File: config.mk
export PLATFORM = ihp-sg13g2
export DESIGN_NAME = seq_divider
export DESIGN_NICKNAME = d
export VERILOG_FILES = /design/src/rtl/seq_divider.sv
export SDC_FILE = /design/constraint.sdc
export NUM_CORES = 1
export LEC_CHECK = 0
export BUFFER_PORTS_ARGS = -buffer_cell sg13g2_buf_2
export CAP_MARGIN = 20
export CORE_MARGIN = 22
export CORE_UTILIZATION = 59
export CTS_CLUSTER_DIAMETER = 60
export DETAILED_ROUTE_END_ITERATION = 10
export PLACE_DENSITY = 0.92
export SLEW_MARGIN = 20
export SYNTH_ARGS = -nofsm -noshare
export SYNTH_HDL_FRONTEND = slang
export SYNTH_SLANG_ARGS = --single-unit
File: constraint.sdc
create_clock -name clk -period 2.8 [get_ports clk]
set_clock_uncertainty 0.05 [all_clocks]
set_input_delay 0.84 -clock clk [delete_from_list [all_inputs] [get_ports clk]]
set_output_delay 0.84 -clock clk [all_outputs]
set_load 0.05 [all_outputs]
File: src/rtl/seq_divider.sv
// Sequential restoring divider: one quotient bit per clock, MSB first.
// Zero divisor completes in one edge with an all-ones quotient.
module seq_divider #(
   parameter int DATA_WIDTH = 32
) (
   input  logic                  clk,
   input  logic                  rst,
   input  logic                  start,
   input  logic [DATA_WIDTH-1:0] dividend,
   input  logic [DATA_WIDTH-1:0] divisor,
   output logic [DATA_WIDTH-1:0] quotient,
   output logic [DATA_WIDTH-1:0] remainder,
   output logic                  busy,
   output logic                  done,
   output logic                  div_by_zero
);

   localparam int W  = DATA_WIDTH;
   localparam int CW = $clog2(DATA_WIDTH);

   typedef enum logic [1:0] {
      IDLE = 2'd0,
      CALC = 2'd1,
      DONE = 2'd2
   } state_t;

   state_t         state;
   state_t         state_nx;
   logic [W-1:0]   dvs;
   logic [W-1:0]   rem;
   logic [W-1:0]   quo_sh;
   logic [CW-1:0]  cnt;
   logic [W:0]     trial;
   logic [W:0]     diff;
   logic           fits;
   logic [W-1:0]   rem_step;
   logic [W-1:0]   quo_step;
   logic           last;

   // Partial remainder is W+1 bits; diff's top bit is the borrow.
   always_comb begin
      trial    = {rem, quo_sh[W-1]};
      diff     = trial - {1'b0, dvs};
      fits     = ~diff[W];
      rem_step = fits ? diff[W-1:0] : trial[W-1:0];
      quo_step = {quo_sh[W-2:0], fits};
      last     = (cnt == CW'(W - 1));
   end

   always_comb begin
      state_nx = state;
      unique case (state)
         IDLE: if (start) state_nx = (divisor == '0) ? DONE : CALC;
         CALC: if (last) state_nx = DONE;
         DONE: state_nx = IDLE;
         default: state_nx = IDLE;
      endcase
   end

   always_ff @(posedge clk) begin
      if (rst) begin
         state       <= IDLE;
         dvs         <= '0;
         rem         <= '0;
         quo_sh      <= '0;
         cnt         <= '0;
         quotient    <= '0;
         remainder   <= '0;
         busy        <= 1'b0;
         done        <= 1'b0;
         div_by_zero <= 1'b0;
      end else begin
         state <= state_nx;
         done  <= 1'b0;
         unique case (state)
            IDLE: begin
               if (start) begin
                  dvs    <= divisor;
                  quo_sh <= dividend;
                  rem    <= '0;
                  cnt    <= '0;
                  if (divisor == '0) begin
                     quotient    <= '1;
                     remainder   <= dividend;
                     div_by_zero <= 1'b1;
                     done        <= 1'b1;
                  end else begin
                     busy <= 1'b1;
                  end
               end
            end
            CALC: begin
               rem    <= rem_step;
               quo_sh <= quo_step;
               cnt    <= cnt + CW'(1);
               if (last) begin
                  quotient    <= quo_step;
                  remainder   <= rem_step;
                  div_by_zero <= 1'b0;
                  busy        <= 1'b0;
                  done        <= 1'b1;
               end
            end
            default: ;
         endcase
      end
   end

endmodule
* Word-level counts from Yosys, hierarchy flattened
Index checks and enable logic that the tools add are counted.
** Word-level totals
- Register bits :: 170
- Input bits :: 67
- Output and inout port bits :: 67
- Word-level logic and storage cells :: 57
** Operators by class
- $add $sub $neg :: 2
- Equality and inequality tests :: 6
- Muxes and demuxes :: 30
- Bitwise gates (word level) :: 1
- Reduce and logical (&&, ||, !) cells :: 8
** Operator list (count)
- 2-to-1 mux 32 bit :: 9
- case mux 32 bit (2 select lines) :: 4
- subtractor 33 x 32 -> 33 bit :: 1
- logical NOT 32 bit :: 1
- case mux 5 bit (2 select lines) :: 1
- 2-to-1 mux 1 bit :: 8
- inequality test 2 bit (second input constant) :: 4
- AND reduction 4 bit :: 2
- 2-to-1 mux 2 bit :: 3
- case mux 1 bit (2 select lines) :: 3
- AND reduction 2 bit :: 3
- adder 5 x 1 -> 5 bit (second input constant) :: 1
- equality test 5 bit (second input constant) :: 1
- 2-to-1 mux 5 bit :: 1
- case mux 2 bit (2 select lines) :: 1
- equality test 2 x 1 -> 1 bit (second input constant) :: 1
- logical NOT 2 bit :: 1
- nonzero test 2 bit :: 1
- NOT 1 bit :: 1

* Logic depth before layout (Yosys ltp)
Gate-level depths: netlist of run 1.
- Word-level depth :: 4
- Depth in mapped cells :: 17
- Depth with buffers taken out :: 11

* Least setup slack after synthesis of run 1
No wires, ideal clock.
- Path kind :: input -> register
- From :: input port divisor[23]
- To :: register remainder[31]
- Library setup time :: 139 ps
- Arrival time :: 2078 ps
- Data required time :: 2611 ps
- Setup slack :: 533 ps
- Cell stages on the path :: 11
- Buffers on the path :: 3
- Cell sequence :: nor4_1 > nand4_1 > nor3_1 > and2_1 > buf_1 > inv_1 > nand2_1 > buf_1 > buf_1 > o21ai_1 > a221oi_1
** Between the ends
- Word-level cells in the longest chain between the ends :: 3
** RTL lines
- start: declaration :: line 10 : input logic [DATA_WIDTH-1:0] divisor,
- logical NOT 32 bit :: line 82 : if (divisor == '0) begin
- inequality test 2 bit (no line)
- AND reduction 4 bit (no line)
- end signal: assignment :: line 84 : remainder <= dividend;
- end signal: assignment :: line 98 : remainder <= rem_step;
- end: declaration :: line 12 : output logic [DATA_WIDTH-1:0] remainder,
No other way between the ends.
A chain may end at the register's enable or synchronous reset.

* Worst setup path after layout of run 1
- From :: register rem[5]
- To :: register remainder[5]
** Between the ends
- Word-level cells in the longest chain between the ends :: 4
** RTL lines
- start: declaration :: line 30 : logic [W-1:0] rem;
- start signal: assignment :: line 93 : rem <= rem_step;
- subtractor 33 x 32 -> 33 bit :: line 43 : diff = trial - {1'b0, dvs};
- 2-to-1 mux 32 bit :: line 45 : rem_step = fits ? diff[W-1:0] : trial[W-1:0];
- 2-to-1 mux 32 bit :: line 96 : if (last) begin
- case mux 32 bit (2 select lines) :: line 75 : unique case (state)
No other way between the ends. The select of a mux whose other input is x is not followed.

==> impl_metrics.csv, run 1 <==
group,metric,value,unit
clocking,cts.sinks,170,
die,core_area,30800,µm²
synth,netlist_instances,1301,
sta,fin_crit,2580,ps
sta,drv_slew,0,
route,via_count,10523,
finish,design_area,22600,µm²
sta,relSlewSlack,0.823,
route,first_pass_iters,5,
synth,synth_comb_area_leader,"simple AND/OR/NAND/NOR gates",
grt,grt_use_total,0.117,
setup_path,crit_type,"register to register",
sta,timing.hold.ws,249,ps
worst_hold_path,holdPathStages,2,
synth,synth_simple_gate_area_frac,0.277,
die,num_rows,46,
grt,grt_pass1_vias,10014,
setup_path,cpPeakStageDelay,240,ps
pwr,power_density,294,nW/µm²
setup_path,startpoint_type,"register",
sta,drv_fanout,1,
route,wl_metal3,17.2,mm
synth,ys.flop_type,"dfrbpq_1",
finish,fillers,1353,
outcome,status,"finished, violations left",
route,dr_wl_metal4,3.72,mm
die,die-area,49000,µm²
setup_path,endpoint_kind,"register",
die,die_x,221,µm
job,maxCapViolations,0,
finish,n_antenna_cell,0,
worst_hold_path,min_from,"cnt[4]",
setup_path,path_delay_family,"simple AND/OR/NAND/NOR gates",
synth,synth_xor_area_frac,0.0399,
setup_path,worstSetupStartpoint,"rem[5]",
setup_path,r2r_end,"remainder[5]",
die,die_h,221,µm
route,wirelength,43.7,mm
route,via_per_inst,6.30,
synth,synth_area_per_cell,14.3,µm²
clocking,h-tree-depth,5,
placed_design,dpl.hpwl,33.5,mm
pwr,p_total,6.63,mW
route,antenna_left,0,
synth,synth_seq_area_share,0.449,
worst_hold_path,holdPathEnd,"cnt[4]",
synth,synth_compound_area_frac,0.166,
setup_path,path_cells,"nand2b_2 > a221oi_1 > nand4_1 > o21ai_1 > buf_2 > or4_1 > nand4_1 > buf_1 > nand4_1 > nand3_1 > buf_1 > nor4_1 > o21ai_1 > a21oi_1",
placed_design,place.gp.congestion,0.582,
synth,ys_top_cells_by_area,"dfrbpq_1, a21oi_1, nand2_1",
die,start_util,0.602,
setup_path,reg2reg_depth,14,
outcome,violations,"fanout limit",
clocking,cts_tree,"done",
route,wl_per_cell,26.2,µm
synth,yosysUniqueCellTypes,32,
die,tapCellCount,0,
synth,synth_top_area_cell,"dfrbpq_1",
synth,yosys_warnings,1,
clocking,clk_latency,370,ps
setup_path,slowest_stage,"nand4_1",
synth,muxShareOfSynthArea,0.00685,
sta,tightest_slew,443,ps
grt,antenna_found_initial,0,
clocking,numCtsBuffers,49,
setup_path,crit_fanout,8,
placed_design,postPlaceCellArea,20900,µm²
grt,grt_pass1_wl,67.1,mm
clocking,root_buffer,"buf_8",
sta,fin_tns_setup,0,ps
die,io_pins,134,
synth,ys_ff_latch,170,
finish,utilization,0.734,
setup_path,crit_top_cell,"nand4_1",
route,metal2Wirelength,22.8,mm
route,drt_iter0_drc,754,
grt,gr-total-overflow,0,
placed_design,portBuffers,133,
finish,drive_gt1_frac,0.120,
synth,syn_area,18600,µm²
clocking,clk_pin_slew,30,ps
sta,hold_viol,0,
setup_path,crit_buf_inv,3,
grt,grt_max_degree,17,
setup_path,worstReg2RegStart,"rem[5]",
synth,synth_top_cell_area_share,0.449,
pwr,ir_drop,6.24,mV
finish,synthToLayoutAreaGrowth,21.8,%
clocking,clockBufferDepth,3,
worst_hold_path,worstHoldPathType,"register to register",
setup_path,critPathArrivalTime,2770,ps
sta,clock.fmax,387,MHz
sta,finalCritPeriodShare,0.923,
sta,setup_viol,0,
route,drc_errors,0,
finish,nNetsFinal,1728,
setup_path,required,2990,ps
pwr,leakage,657,nW
setup_path,r2r_slack,220,ps
==> stage by stage <==
stage / cells / setup slack (ps)
after global routing: 1669 / -14.3
after CTS: 1657 / 123
after detailed placement: 1598 / 78.0
after global placement: 1598 / 178
after floorplan: 1470 / 533
final: 1669 / 216
==> worst register-to-register path, stage by stage, from the launching register on <==
cell and delay, ps:
dfrbpq_1 210, nand2b_2 150, a221oi_1 200, nand4_1 170, o21ai_1 130, buf_2 120
or4_1 130, nand4_1 240, buf_1 130, nand4_1 80, nand3_1 170, buf_1 230
nor4_1 190, o21ai_1 140, a21oi_1 110
==> timing repair <==
action	CTS	global route
gates resized for setup	0	2
setup buffers	0	12
hold buffers	0	0
endpoints found under the setup margin	0	23
==> state kept, by name (all words and copies together) (netlist names) <==
signal       flops
dvs             32
busy             1
div_by_zero      1
done             1
state            2
quo_sh          32
quotient        32
rem             32
remainder       32
cnt              5
==> layer usage <==
metal   vias to the layer above  share of wire  GRT usage
Metal2                     4796           0.52      0.316
Metal4                        6          0.085    0.00831
Metal3                      571           0.39      0.162
Metal1                     5150              -          -
Metal5                        -         0.0012          0
==> worst max path at each step <==
stage / endpoint / slack (ps) / cells after the start
floorplan: remainder[31] / 530 / 11
global placement: quotient[17] / 180 / 11
detailed placement: quotient[14] / 80 / 11
CTS: remainder[27] / 120 / 13
global route: remainder[27] / -10 / 15
finish: remainder[5] / 220 / 14
==> cell usage after synthesis, types with 7 or more instances <==
master    number
a22oi_1        7
and3_1        10
nand4_1       30
nand3_1       24
nor2_1       120
nor4_1        23
buf_1        102
or3_1          7
a21o_1        23
o21ai_1       87
nor3_1        82
xor2_1        14
nor2b_1       36
a21oi_1      176
and2_1        22
nand2_1      180
dfrbpq_1     170
inv_1         36
buf_2         14
nand2b_1      45
mux2_1         7
xnor2_1       37
a221oi_1      23
==> report_power, final <==
part / internal, mW / total, mW / switching (mW)
sequential: 3.38 / 3.44 / 0.0553
clock: 1.71 / 2.52 / 0.815
combinational: 0.251 / 0.673 / 0.422
==> final cells by class <==
| type | instances | area [µm²] | area share |
|---|---|---|---|
| Timing Repair Buffer | 260 | 2180 | 0.0964 |
| Clock buffer | 49 | 1500 | 0.0666 |
| Sequential cell | 170 | 8330 | 0.369 |
| Tie cell | 170 | 1230 | 0.0546 |
| Inverter | 36 | 196 | 0.00867 |
| Multi-Input combinational cell | 974 | 9100 | 0.403 |
| Clock inverter | 10 | 54.4 | 0.00241 |
==> cell families after synthesis <==
group | Yosys count
flip-flops | 170
AND/OR/NAND/NOR | 600
AO/OA/AOI/OAI | 316
other | 1
buffers and inverters | 156
XOR/XNOR | 51
multiplexers | 7
==> placed cells by master, fill, tap and decap left out, types with 10 or more instances in the layout <==
cell / count
and3_1: 10
xnor2_1: 37
buf_8: 34
buf_2: 144
nor4_1: 23
buf_16: 16
and2_1: 22
nand3_1: 24
nand2b_1: 45
a21o_1: 22
o21ai_1: 87
inv_1: 46
xor2_1: 14
dfrbpq_1: 170
tiehi: 170
buf_1: 113
nor2_1: 120
nand4_1: 30
a221oi_1: 23
nor2b_1: 36
nand2_1: 180
nor3_1: 82
a21oi_1: 176
(Power assumes the default switching activity.)
==> run 2, diff against run 1 <==
--- a/config.mk
+++ b/config.mk
@@ -6,12 +6,12 @@
 export NUM_CORES = 1
 export LEC_CHECK = 0
 export BUFFER_PORTS_ARGS = -buffer_cell sg13g2_buf_2
-export CAP_MARGIN = 20
+export CAP_MARGIN = 30
 export CORE_MARGIN = 22
-export CORE_UTILIZATION = 59
+export CORE_UTILIZATION = 64
 export CTS_CLUSTER_DIAMETER = 60
 export DETAILED_ROUTE_END_ITERATION = 10
-export PLACE_DENSITY = 0.92
+export PLACE_DENSITY = 0.95
 export SLEW_MARGIN = 20
 export SYNTH_ARGS = -nofsm -noshare
 export SYNTH_HDL_FRONTEND = slang
==> constraint.sdc (replaced) <==
create_clock -name clk -period 3 [get_ports clk]
set_clock_uncertainty 0.05 [all_clocks]
set_input_delay 0.9 -clock clk [delete_from_list [all_inputs] [get_ports clk]]
set_output_delay 0.9 -clock clk [all_outputs]
set_load 0.05 [all_outputs]
==> impl_metrics.csv, run 2 (same netlist as run 1, synthesis figures left out) <==
group,metric,value,unit
sta,relSlewSlack,0.843,
setup_path,reg2reg_depth,13,
route,drt_iter0_drc,797,
sta,drv_fanout,1,
sta,hold_viol,0,
route,via_per_inst,6.38,
finish,fillers,1140,
pwr,ir_drop,7.48,mV
setup_path,crit_top_cell,"a221oi_1",
setup_path,path_cells,"nor2b_1 > a221oi_1 > a221oi_1 > o21ai_1 > or4_1 > nand4_1 > a21o_1 > nand3_1 > buf_1 > buf_2 > nor2_1 > xnor2_1 > a221oi_1",
route,wl_per_cell,26.7,µm
die,num_rows,44,
setup_path,slowest_stage,"or4_1",
sta,setup_slack,225,ps
clocking,holdBufCountCts,0,
grt,grt_pass1_wl,68.1,mm
clocking,numCtsBuffers,49,
clocking,root_buffer,"buf_8",
sta,clock.fmax,360,MHz
placed_design,dp_slack,-26.4,ps
sta,setup_viol,0,
setup_path,endpoint_kind,"register",
grt,grt_use_total,0.127,
grt,gr-total-overflow,0,
outcome,status,"finished, violations left",
finish,final_common_cell,"nand2_1",
clocking,cts-resized-gates,0,
setup_path,critPathArrivalTime,2950,ps
finish,layout_common_cells,"nand2_1, a21oi_1, dfrbpq_1, tiehi, buf_2",
sta,finalCritPeriodShare,0.925,
setup_path,crit_fanout,8,
die,core_area,28300,µm²
finish,drive_gt1_frac,0.118,
placed_design,portBuffers,133,
worst_hold_path,worstHoldPathType,"register to register",
setup_path,startpoint_type,"register",
clocking,cts_setup_buffers,0,
pwr,leakage,514,nW
sta,rsz0062_at_grt,"no",
setup_path,r2r_slack,230,ps
finish,synthToLayoutAreaGrowth,20.9,%
setup_path,required,3170,ps
die,die_x,214,µm
placed_design,dpl.hpwl,32.8,mm
grt,antenna_found_initial,0,
finish,n_antenna_cell,0,
sta,tightest_slew,395,ps
clocking,h-tree-depth,5,
route,via_count,10520,
clocking,clk_latency,370,ps
setup_path,crit_type,"register to register",
setup_path,worstSetupStartpoint,"rem[1]",
setup_path,cp-endpoint,"remainder[27]",
finish,nNetsFinal,1707,
grt,grt_pass1_vias,9988,
clocking,clockBufferDepth,3,
die,die-area,45900,µm²
route,first_pass_iters,5,
grt,grt_max_degree,17,
pwr,p_total,6.17,mW
route,antenna_left,0,
finish,utilization,0.794,
setup_path,r2r_end,"remainder[27]",
sta,drv_slew,0,
die,tapCellCount,0,
job,maxCapViolations,0,
die,io_pins,134,
pwr,power_density,275,nW/µm²
route,wirelength,44.1,mm
die,start_util,0.657,
sta,fin_crit,2770,ps
worst_hold_path,holdPathStages,2,
outcome,violations,"fanout limit",
die,die_h,214,µm
clocking,cts_tree,"done",
setup_path,worstReg2RegStart,"rem[1]",
route,drc_errors,0,
setup_path,cpPeakStageDelay,270,ps
clocking,cts.sinks,170,
placed_design,place.gp.congestion,0.573,
clocking,clk_pin_slew,30,ps
[run 2: routing by layer]
layer | wire length (µm) | GRT usage | share of wire
Metal2 | 22900 | 0.348 | 0.52
Metal5 | 2 | 0 | 0.000045
Metal3 | 17000 | 0.170 | 0.39
Metal4 | 4220 | 0.0123 | 0.096
[run 2: final cells by class]
class | count | area [µm²] | area share
Clock buffer | 49 | 1500 | 0.0670
Clock inverter | 10 | 54.4 | 0.00243
Inverter | 36 | 196 | 0.00873
Multi-Input combinational cell | 974 | 9100 | 0.405
Sequential cell | 170 | 8330 | 0.371
Tie cell | 170 | 1230 | 0.0550
Timing Repair Buffer | 239 | 2020 | 0.0901
[run 2: per-stage QoR]
step	hold WS (ps)	setup TNS [ps]	std cells	cell area, µm²
after global placement	232	0	1586	20900
after CTS	250	0	1647	22400
after global routing	265	0	1648	22400
after detailed placement	241	-52.5	1588	20900
final	247	0	1648	22400
after floorplan	217	0	1470	19800
[run 2: power by group]
group,switching (mW),total [mW],internal (mW)
combinational,0.383,0.596,0.213
sequential,0.0510,3.21,3.16
clock,0.769,2.36,1.59
[run 2: worst min path at each step]
stage | from | endpoint
2_1_floorplan | cnt[4] | cnt[4]
3_3_place_gp | cnt[4] | cnt[4]
3_5_place_dp | dvs[19] | dvs[19]
4_1_cts | dvs[19] | dvs[19]
5_1_grt | dvs[19] | dvs[19]
6_report | dvs[19] | dvs[19]
[run 2: critical path, delay by kind of cell, from the launching register on]
kind            cells  cell delay [ps]
simple gates        5              950
buf+inv             2              300
flops               1              240
compound gates      5              960
xor+xnor            1              120
==> run 3, diff against run 2 <==
--- a/config.mk
+++ b/config.mk
@@ -8,10 +8,10 @@
 export BUFFER_PORTS_ARGS = -buffer_cell sg13g2_buf_2
 export CAP_MARGIN = 30
 export CORE_MARGIN = 22
-export CORE_UTILIZATION = 64
+export CORE_UTILIZATION = 53
 export CTS_CLUSTER_DIAMETER = 60
 export DETAILED_ROUTE_END_ITERATION = 10
-export PLACE_DENSITY = 0.95
+export PLACE_DENSITY = 0.88
 export SLEW_MARGIN = 20
 export SYNTH_ARGS = -nofsm -noshare
 export SYNTH_HDL_FRONTEND = slang
==> constraint.sdc (replaced) <==
create_clock -name clk -period 2.4 [get_ports clk]
set_clock_uncertainty 0.05 [all_clocks]
set_input_delay 0.72 -clock clk [delete_from_list [all_inputs] [get_ports clk]]
set_output_delay 0.72 -clock clk [all_outputs]
set_load 0.05 [all_outputs]
==> impl_metrics.csv, run 3 (same netlist as run 1, synthesis figures left out) <==
group,metric,value,unit
die,start_util,0.536,
placed_design,dp_cells,1639,
setup_path,crit_fanout,8,
route,antenna_left,0,
finish,seq_area,8330,µm²
setup_path,startpoint_type,"register",
finish,synthToLayoutAreaGrowth,24.8,%
grt,grt_pass1_wl,67.1,mm
setup_path,r2r_slack,90,ps
finish,design_area,23100,µm²
pwr,netSwitchingPower,1.52,mW
clocking,numCtsBuffers,49,
sta,fin_crit,2310,ps
die,io_pins,134,
job,maxCapViolations,0,
outcome,violations,"fanout limit",
pwr,p_total,7.77,mW
setup_path,crit_top_cell,"a221oi_1",
die,core_area,34600,µm²
route,first_pass_iters,5,
finish,layout_common_cells,"nand2_1, a21oi_1, tiehi",
clocking,root_buffer,"buf_8",
pwr,power_density,336,nW/µm²
route,via_per_inst,6.09,
setup_path,crit_buf_inv,3,
route,dr_wl_metal4,2.69,mm
setup_path,required,2570,ps
sta,drv_slew,0,
route,via_count,10438,
finish,n_antenna_cell,0,
placed_design,place.gp.congestion,0.559,
finish,stdcell_count,1714,
grt,antenna_found_initial,0,
finish,drive_gt1_frac,0.135,
pwr,leakage,853,nW
outcome,status,"finished, violations left",
setup_path,cpPeakStageDelay,250,ps
worst_hold_path,holdPathEnd,"remainder[0]",
grt,grt_use_total,0.106,
route,metal2Wirelength,23.6,mm
route,wirelength,43.6,mm
die,die-area,53400,µm²
setup_path,crit_type,"register to register",
pwr,ir_drop,7.95,mV
worst_hold_path,holdPathStages,2,
sta,timing.hold.ws,248,ps
setup_path,endpoint_kind,"register",
clocking,cts.sinks,170,
sta,tightest_slew,468,ps
die,die_x,231,µm
grt,gr-total-overflow,0,
sta,setup_viol,0,
pwr,swShare,0.196,
finish,utilization,0.669,
placed_design,portBuffers,133,
grt,grt_pass1_vias,10025,
setup_path,cp.depth,14,
route,wl_per_cell,25.4,µm
worst_hold_path,worstHoldPathType,"register to register",
clocking,clk_latency,370,ps
setup_path,critPathArrivalTime,2480,ps
clocking,cts_tree,"done",
placed_design,postPlaceCellArea,21400,µm²
setup_path,r2r_end,"remainder[27]",
setup_path,worstSetupStartpoint,"rem[1]",
route,drc_errors,0,
setup_path,path_cells,"nor2b_1 > a221oi_1 > a221oi_1 > o21ai_1 > or4_1 > nand4_1 > buf_1 > nand4_1 > nand3_1 > buf_4 > buf_2 > nor2_1 > xnor2_1 > a221oi_1",
setup_path,slowest_stage,"or4_1",
pwr,clkPwrFrac,0.379,
grt,grt_max_degree,17,
sta,rsz0062_at_grt,"yes",
die,die_h,231,µm
worst_hold_path,min_from,"remainder[0]",
sta,clock.fmax,432,MHz
finish,multi_input_area,9180,µm²
route,top_layer_used,"Metal5",
finish,fillers,1701,
sta,drv_fanout,1,
placed_design,dpl.hpwl,34.1,mm
setup_path,path_delay_family,"simple AND/OR/NAND/NOR gates",
setup_path,worstReg2RegStart,"rem[1]",
sta,hold_viol,0,
finish,final_common_cell,"nand2_1",
clocking,h-tree-depth,5,
pwr,p_int,6.25,mW
route,wl_metal3,17.2,mm
setup_path,reg2reg_depth,14,
route,drt_iter0_drc,687,
die,num_rows,49,
pwr,pwr-share-seq,0.516,
die,tapCellCount,0,
clocking,clk_pin_slew,30,ps
sta,relSlewSlack,0.814,
sta,finalCritPeriodShare,0.964,
finish,nNetsFinal,1773,
clocking,clockBufferDepth,3,
pwr,combinationalPowerShare,0.105,
[run 3: cell types whose count changed in the layout (fill, tap and decap cells not counted), moves of 2 or more]
cell / previous run / this run
buf_1: 97 / 139
nor2b_1: 36 / 33
dfrbpq_1: 170 / 168
nor4_2: 0 / 5
buf_4: 0 / 7
nor4_1: 23 / 18
buf_2: 140 / 154
nor2b_2: 1 / 4
dfrbpq_2: 0 / 2
buf_8: 35 / 37
[run 3: repair_timing]
item	CTS	global route
resized for setup	0	19
hold buffers	0	0
setup buffers	0	16
setup endpoints to repair	0	52
[run 3: through the flow]
step / setup slack (ps) / TNS (ps)
CTS: 3.33 / 0
floorplan: 253 / 0
detailed placement: -105 / -3490
finish: 87.5 / 0
global route: -52.9 / -386
global placement: -97.7 / -3300
[run 3: worst max path at each step]
stage	slack, ps	end
6_report	90	remainder[27]
5_1_grt	-50	remainder[27]
4_1_cts	3	remainder[25]
3_5_place_dp	-110	quotient[26]
3_3_place_gp	-100	quotient[9]
2_1_floorplan	250	remainder[31]
[run 3: per-layer routing]
metal	vias up	global-route usage
Metal1	5235	-
Metal2	4731	0.282
Metal3	457	0.149
Metal4	15	0.00636
Metal5	-	0
[run 3: final cells by class]
class | instances | share of cell area
Clock buffer | 49 | 0.0650
Tie cell | 170 | 0.0533
Inverter | 36 | 0.00847
Clock inverter | 10 | 0.00235
Timing Repair Buffer | 305 | 0.114
Sequential cell | 170 | 0.360
Multi-Input combinational cell | 974 | 0.397
[run 3: power groups by stage]
stage               sequential (mW)  clock (mW)  combinational [mW]
floorplan                      4.01           0               0.550
global placement               4.03           0               0.718
detailed placement             4.04           0               0.745
CTS                            4.00        2.96               0.754
global route                   4.01        3.09               0.892
finish                         4.01        2.95               0.814
[run 3: worst register-to-register path: stages (launching register included)]
cell,delay [ps]
dfrbpq_1,230
nor2b_1,170
a221oi_1,80
a221oi_1,200
o21ai_1,150
or4_1,250
nand4_1,70
buf_1,100
nand4_1,150
nand3_1,90
buf_4,140
buf_2,110
nor2_1,50
xnor2_1,140
a221oi_1,180
